`config.mk`:
```
export PLATFORM = asap7
export DESIGN_NAME = id_stage
export DESIGN_NICKNAME = d
export VERILOG_FILES = /design/src/rtl/id_stage.sv
export SDC_FILE = /design/constraint.sdc
export NUM_CORES = 1
export LEC_CHECK = 0
export ABC_CLOCK_PERIOD_IN_PS = 268
export BUFFER_PORTS_ARGS = -buffer_cell BUFx2_ASAP7_75t_R
export CAP_MARGIN = 10
export CORE_UTILIZATION = 41
export CORNER = TC
export CTS_CLUSTER_DIAMETER = 8
export DETAILED_ROUTE_END_ITERATION = 7
export PLACE_DENSITY = 0.79
export SLEW_MARGIN = 25
export SYNTH_ARGS = -nofsm -noshare
export SYNTH_HDL_FRONTEND = slang
export SYNTH_SLANG_ARGS = --single-unit
```
`constraint.sdc`:
```
# times in ps, capacitances in fF
create_clock -name clk -period 268 [get_ports clk]
set_input_delay 53.6 -clock clk [delete_from_list [all_inputs] [get_ports clk]]
set_output_delay 53.6 -clock clk [all_outputs]
set_load 2 [all_outputs]
```
`src/rtl/id_stage.sv`:
```
// id_stage: RV32I decode stage holding one instruction, driving register-file selects and forwarding same-edge writeback into the ID/EX operands
module id_stage (
  input  logic        clk,
  input  logic        rst,
  input  logic        if_valid,
  input  logic [31:0] if_inst,
  input  logic [31:0] if_pc,
  output logic        id_ready,
  output logic [4:0]  rs1_s,
  output logic [4:0]  rs2_s,
  input  logic [31:0] rs1_v,
  input  logic [31:0] rs2_v,
  input  logic        wb_we,
  input  logic [4:0]  wb_rd_s,
  input  logic [31:0] wb_rd_v,
  input  logic        flush,
  input  logic        ex_ready,
  output logic        ex_valid,
  output logic [31:0] ex_inst,
  output logic [31:0] ex_pc,
  output logic [4:0]  ex_rs1_s,
  output logic [4:0]  ex_rs2_s,
  output logic [4:0]  ex_rd_s,
  output logic [31:0] ex_rs1_v,
  output logic [31:0] ex_rs2_v,
  output logic [31:0] ex_imm
);
  localparam logic [31:0] NOP = 32'h00000013;
  logic        hold_valid;
  logic [31:0] hold_inst;
  logic [31:0] hold_pc;
  logic        byp1;
  logic        byp2;
  logic [31:0] byp1_v;
  logic [31:0] byp2_v;
  logic        can_cap;
  logic        cap;
  logic [6:0]  op;
  logic [31:0] i;
  assign id_ready = !hold_valid || ex_ready;
  assign can_cap  = if_valid && id_ready;
  assign cap      = can_cap && !flush;
  assign rs1_s    = can_cap ? if_inst[19:15] : hold_inst[19:15];
  assign rs2_s    = can_cap ? if_inst[24:20] : hold_inst[24:20];
  always_ff @(posedge clk) begin
    if (rst) begin
      hold_valid <= 1'b0;
      hold_inst  <= NOP;
      hold_pc    <= '0;
      byp1       <= 1'b0;
      byp2       <= 1'b0;
    end else begin
      hold_valid <= !flush && (cap || (hold_valid && !ex_ready));
      if (cap) begin
        hold_inst <= if_inst;
        hold_pc   <= if_pc;
      end
      byp1 <= wb_we && wb_rd_s != 5'd0 && wb_rd_s == rs1_s;
      byp2 <= wb_we && wb_rd_s != 5'd0 && wb_rd_s == rs2_s;
    end
  end
  always_ff @(posedge clk) begin
    byp1_v <= wb_rd_v;
    byp2_v <= wb_rd_v;
  end
  assign ex_valid = hold_valid;
  assign ex_inst  = hold_inst;
  assign ex_pc    = hold_pc;
  assign ex_rs1_s = hold_inst[19:15];
  assign ex_rs2_s = hold_inst[24:20];
  assign ex_rd_s  = hold_inst[11:7];
  assign ex_rs1_v = byp1 ? byp1_v : rs1_v;
  assign ex_rs2_v = byp2 ? byp2_v : rs2_v;
  assign i        = hold_inst;
  assign op       = hold_inst[6:0];
  always_comb
    ex_imm = (op == 7'b0010011 || op == 7'b0000011 || op == 7'b1100111) ? {{20{i[31]}}, i[31:20]} :
             (op == 7'b0100011) ? {{20{i[31]}}, i[31:25], i[11:7]} :
             (op == 7'b1100011) ? {{19{i[31]}}, i[31], i[7], i[30:25], i[11:8], 1'b0} :
             (op == 7'b0110111 || op == 7'b0010111) ? {i[31:12], 12'b0} :
             (op == 7'b1101111) ? {{11{i[31]}}, i[31], i[19:12], i[20], i[30:21], 1'b0} :
             32'd0;
endmodule

```
==> qor.csv, run 1 <==
metric,value,unit
RSZ-0062 raised after global routing,true,
Initial Util,41.47,%
Fin Clk Skew,3.672,ps
Num CTS Buffers,9,
average size of a mapped cell,0.1246,um^2
worst hold path class,primary input to register,
Final Hold Viols,0,
setup TNS,-5730,ps
Pwr Density,9606,nW/um^2
post-synth cell types,30,
largest fanout on the critical path,7,
Worst-path clk slew,32,ps
Slew HR,77.97,%
Longest Clk Path Bufs,2,
First DRT Iteration DRCs,224,
Final ANT Viol Nets,0,
Global Route Usage Sum,12.71,%
Syn Inst Count,585,
Ys Warns,1,
failing checks,negative setup slack,
worst skew pair latency,67,ps
number of global-route vias before repair,7118,
antenna cells,0,
Main synth FF type,DFFHQNx1,
I/O Pins,358,
WL per Instance,2.382,um
nets@finish,1205,
Max Slew Vio Count,0,
core area,175.7,um^2
DRC viols,0,
share of layout cells above drive strength 1,69.68,%
Synth Net Count,756,
Worst EP required,214,ps
final worst setup slack,-96.11,ps
Max Cap Viol,0,
die width,15.33,um
final setup violation count,105,
crit path DAT,311,ps
Leakage Power,130.0,nW
total power,1.178,mW
CP Launch Type,register,
outcome,"finished, violations left",
ys async rst share,0,%
Post-Syn Area,72.89,um^2
largest net degree at the start of global routing,34,
first-pass GRT wire length,3711,um
IO Port Bufs,357,
fin crit share,135.9,%
grt ovf,0,
crit path kind,register to output port,
CTS sink cnt,99,
Routed WL,2708,um
H-tree Lvls,3,
Via-to-Cell Ratio,6.678,
DIE AREA,235.1,um^2
total number of vias,7593,
Worst setup EP type,output port,
CTS tree,done,
fin crit period,364.1,ps
measured slew at the worst slew-check pin,70.48,ps
GP Congestion,0.5885,
root buffer cell,BUFx4,
Die Ht,15.33,um
hpwl dp,1822,um
Max Fclk,2746,MHz
maximum VDD drop,4.157,mV
first-pass iteration count of the detailed router,4,
sequential element share of the synthesized area,39.61,%
register bit count reported by yosys,99,
Final Core Density,69.77,%
# rows,49,
Layout area overhead,68.23,%
## registers in the layout, summed over array words and instances (netlist names)
signal and flops:
ex_pc 32, byp1 1, ex_inst 32, byp2_v 32, ex_valid 1, byp2 1
## path summary, 6_finish.rpt
path,start,end,slack [ps],cells past startpoint
worst min register to register,ex_pc[24]$_SDFFE_PP0P_,ex_pc[24]$_SDFFE_PP0P_,82,2
worst min-delay path,rst,ex_inst[1]$_SDFFE_PP1P_,9,2
worst max-delay path,ex_inst[5]$_SDFFE_PP0P_,ex_imm[21],-96,7
worst max register to register,ex_valid$_SDFF_PP0_,byp2$_SDFF_PP0_,4,7
## kinds of logic after synthesis
family / after synthesis / share of synthesized area (%)
simple gates: 181 / 22.42
compound gates: 173 / 26.01
buf+inv: 126 / 10.56
flops: 99 / 39.61
xor+xnor: 6 / 1.400
## area by class of cell
cell class                 instances  area, um^2
clock inverter                     4      0.9185
timing repair buffer             494       45.27
clock buffer                      12       1.910
inverter                          70       3.178
sequential                        99       28.87
fill                             744       53.13
tap                               98       2.858
multi-input combinational        360       39.61
## metal layers
metal  up-vias  share of wire, %  wire [um]  global-route usage [%]
M1        2804                 -          -                       -
M2        3844                30        818                   24.95
M3         783                45       1212                   24.45
M4         160                18        496                   7.769
M5           2               6.6        180                   5.463
M6           0                 0          0                       0
M7           -                 0          0                       0
## synthesized netlist by cell type (6+ instances only)
cell type	number	share of area (%)
AND2x2	10	1.2
AO21x1	12	1.4
BUFx2	37	3.7
BUFx3	14	1.7
DFFHQNx1	99	40
INVx1	67	4.0
NAND2x1	138	17
NOR2x1	7	0.84
OA211x2	65	10
OA21x2	66	9.2
OAI21x1	21	3.4
OR2x2	6	0.72
## metrics by stage
step                instances  cell area, um^2  hold WS [ps]  setup slack [ps]
floorplan                 585            73.15         42.99            -9.361
global placement         1024            101.5         59.27            -23.94
detailed placement       1024            101.5         59.31            -27.47
CTS                      1133            118.4         1.626            -97.47
global route             1137            122.6         3.610            -107.4
finish                   1137            122.6         8.784            -96.11
## critical path: stages (launching register included)
cell      delay [ps]
DFFHQNx1          71
INVx2             16
AND5x2            33
OR3x2             44
NAND2x2           17
BUFx6f            25
OAI21x1           13
BUFx3             22
## placed cells by master (no fill, tap or decap), types with 9 or more instances in the layout
cell	n
BUFx3	84
BUFx6f	70
AO21x1	12
AND2x2	9
NAND2x1	87
INVx1	64
OAI21x1	21
DFFHQNx1	99
OA21x2	66
BUFx12f	15
OA211x2	65
BUFx4	9
BUFx2	323
NAND2x2	52
## where the power goes
| part | internal, mW | total [mW] | leakage [nW] | switching, mW |
|---|---|---|---|---|
| clock | 0.154 | 0.324 | 3.29 | 0.170 |
| combinational | 0.210 | 0.363 | 104 | 0.153 |
| sequential | 0.459 | 0.491 | 22.4 | 0.0319 |
| total | 0.823 | 1.18 | 130 | 0.355 |
## what timing repair did
item	in CTS	in global routing
gates resized for setup	201	71
hold buffers	63	1
pin swaps	55	15
hold endpoints to repair	32	1
setup endpoints to repair	105	175
gates cloned	13	0
setup buffers	17	6
Power figures use the tool's default switching activity.
==> run 2: changes to the inputs <==
==> config.mk (replaced) <==
export PLATFORM = asap7
export DESIGN_NAME = id_stage
export DESIGN_NICKNAME = d
export VERILOG_FILES = /design/src/rtl/id_stage.sv
export SDC_FILE = /design/constraint.sdc
export NUM_CORES = 1
export LEC_CHECK = 0
export ABC_CLOCK_PERIOD_IN_PS = 410
export BUFFER_PORTS_ARGS = -buffer_cell BUFx3_ASAP7_75t_R
export CAP_MARGIN = 10
export CORE_UTILIZATION = 45
export CORNER = TC
export CTS_CLUSTER_DIAMETER = 8
export DETAILED_ROUTE_END_ITERATION = 7
export PLACE_DENSITY = 0.82
export SLEW_MARGIN = 25
export SYNTH_ARGS = -nofsm -noshare
export SYNTH_HDL_FRONTEND = slang
export SYNTH_SLANG_ARGS = --single-unit
==> constraint.sdc (replaced) <==
# times in ps, capacitances in fF
create_clock -name clk -period 410 [get_ports clk]
set_input_delay 82 -clock clk [delete_from_list [all_inputs] [get_ports clk]]
set_output_delay 82 -clock clk [all_outputs]
set_load 2 [all_outputs]
==> qor.csv, run 2 (same netlist as run 1, synthesis figures left out) <==
metric,value,unit,change
fin crit period,397.3,ps,
DR WL M4,404,um,-19%
hpwl dp,1744,um,-4.3%
Global Route Usage Sum,11.59,%,-1.1 points
crit path DAT,315,ps,+5 ps
first-pass iteration count of the detailed router,4,,unchanged
Max Fclk,2517,MHz,
number of global-route vias before repair,6251,,-12%
CTS sink cnt,99,,unchanged
crit path buf inv count,3,,unchanged
fin crit share,96.90,%,
first-pass GRT wire length,3132,um,-16%
Final Hold Viols,0,,unchanged
Fin Clk Skew,3.897,ps,+0.2253 ps
DIE AREA,216.9,um^2,-7.8%
DRC viols,0,,unchanged
H-tree Lvls,3,,unchanged
most frequent cells in the layout,"375 x BUFx3, 138 x NAND2x1, 97 x DFFHQNx1",,
nets@finish,1094,,-9.2%
Routed WL,2139,um,-21%
Net Switching,0.2010,mW,-43%
Worst-path clk slew,30,ps,about the same
Die Ht,14.73,um,-4.0%
Max Cap Viol,0,,unchanged
Worst EP required,328,ps,+114 ps
Via-to-Cell Ratio,6.421,,-3.9%
Initial Util,46.24,%,+4.8 points
Final Core Density,67.70,%,-2.1 points
Pwr Density,6448,nW/um^2,-33%
DRT M2 WL,660,um,-19%
combinational share of power,30.7,%,about the same
largest net degree at the start of global routing,67,,+97%
Longest Clk Path Bufs,2,,unchanged
# rows,46,,-6.1%
core area,157.6,um^2,-10%
Placed Instances,988,,-3.5%
total power,0.6880,mW,-42%
Final ANT Viol Nets,0,,unchanged
measured slew at the worst slew-check pin,128.9,ps,+58.40 ps
I/O Pins,358,,unchanged
final setup violation count,0,,-100%
WL per Instance,2.097,um,-12%
crit-path max cell delay,78,ps,+8 ps
worst skew pair latency,66,ps,about the same
"Max stage delay cell, worst path",DFFHQNx2,,
GP Congestion,0.5850,,-0.59%
maximum VDD drop,2.384,mV,-43%
CTS tree,done,,
crit-path cells,"INVx2, AND5x1, AO21x2, OAI21x1, BUFx6f, OAI21x1, BUFx3",,
Final Non-Filler Cells,1020,,-10%
largest fanout on the critical path,8,,+1
outcome,"finished, final reports clean",,
Flop pwr share,46.3,%,+4.6 points
Layout area overhead,46.39,%,
Fin Hold WS,11.28,ps,+2.499 ps
most frequent CP cell,OAI21x1,,
internal power,0.4868,mW,-41%
"CP delay by family, top",flip-flops,,
Reg area,28.90,um^2,+0.10%
filler instances,873,,+17%
Multi-input gate area,36.46,um^2,-7.9%
Leakage Power,107.4,nW,-17%
grt ovf,0,,unchanged
CP Launch Type,register,,
Clk pwr share,23.0,%,-4.5 points
crit path kind,register to output port,,
First DRT Iteration DRCs,168,,-25%
Sw Ratio,29.22,%,-0.92 points
"most common cell after layout, fill and taps aside",BUFx3,,
total number of vias,6549,,-14%
Worst setup EP type,output port,,
IO Port Bufs,357,,unchanged
Slew HR,59.73,%,-18 points
Num CTS Buffers,9,,unchanged
Hold Buf Count CTS,0,,-100%
die width,14.73,um,-4.0%
setup TNS,0,ps,+5730 ps
share of layout cells above drive strength 1,60.78,%,-8.9 points
Max Slew Vio Count,0,,unchanged
root buffer cell,BUFx4,,
worst hold path class,primary input to register,,
antenna cells,0,,unchanged
M3 Routed Length,868,um,-28%
-- run 2: metal layers --
layer  global-route usage, %  vias up  share of wire, %
M7                         0        -                 0
M6                         0        0                 0
M5                     7.104        0               9.6
M4                     8.245      186                19
M3                     20.29      584                41
M2                     22.19     3195                31
M1                         -     2584                 -
-- run 2: what timing repair did --
action                                  CTS  global route
pin swaps                                 3             1
gates resized for setup                   3             2
hold endpoints to repair                  0             0
setup buffers                            12             3
endpoints found under the setup margin   20             9
cloned                                    0             1
-- run 2: worst paths after layout --
path                                               from                      to  slack (ps)  cells after the start
worst max-delay path            ex_inst[6]$_SDFFE_PP0P_              ex_imm[15]          13                      7
worst max register to register      ex_valid$_SDFF_PP0_   ex_pc[3]$_SDFFE_PP0P_         114                      5
worst min-delay path                        wb_rd_v[24]      byp2_v[24]$_DFF_P_          11                      1
worst min register to register   ex_pc[24]$_SDFFE_PP0P_  ex_pc[24]$_SDFFE_PP0P_          82                      2
-- run 2: worst reg2reg max path, stage delays in order (launching register included) --
cell	delay, ps
DFFHQNx1	65
OAI21x1	19
BUFx3	46
OR2x2	37
BUFx6f	44
OA211x2	74
-- run 2: power by group through the flow --
stage                     Clock, mW  Combinational [mW]  Sequential [mW]
after CTS                     0.161               0.210            0.318
final                         0.158               0.211            0.318
after global routing          0.169               0.220            0.319
after floorplan                   0               0.110            0.328
after detailed placement          0               0.204            0.330
after global placement            0               0.203            0.330
-- run 2: per-stage QoR --
step                      worst slack (ps)  cell area (um^2)
after floorplan                      95.96             72.89
after global placement               53.24             103.4
after detailed placement             47.76             103.4
after CTS                            3.156             106.2
after global routing                -1.098             106.7
final                                12.70             106.7
-- run 2: final cells by class --
cell class	count	area share, %
Multi-Input combinational cell	361	34.18
Inverter	70	2.938
Clock inverter	3	0.2323
Tap cell	92	2.514
Clock buffer	13	1.298
Sequential cell	99	27.08
Timing Repair Buffer	382	31.76
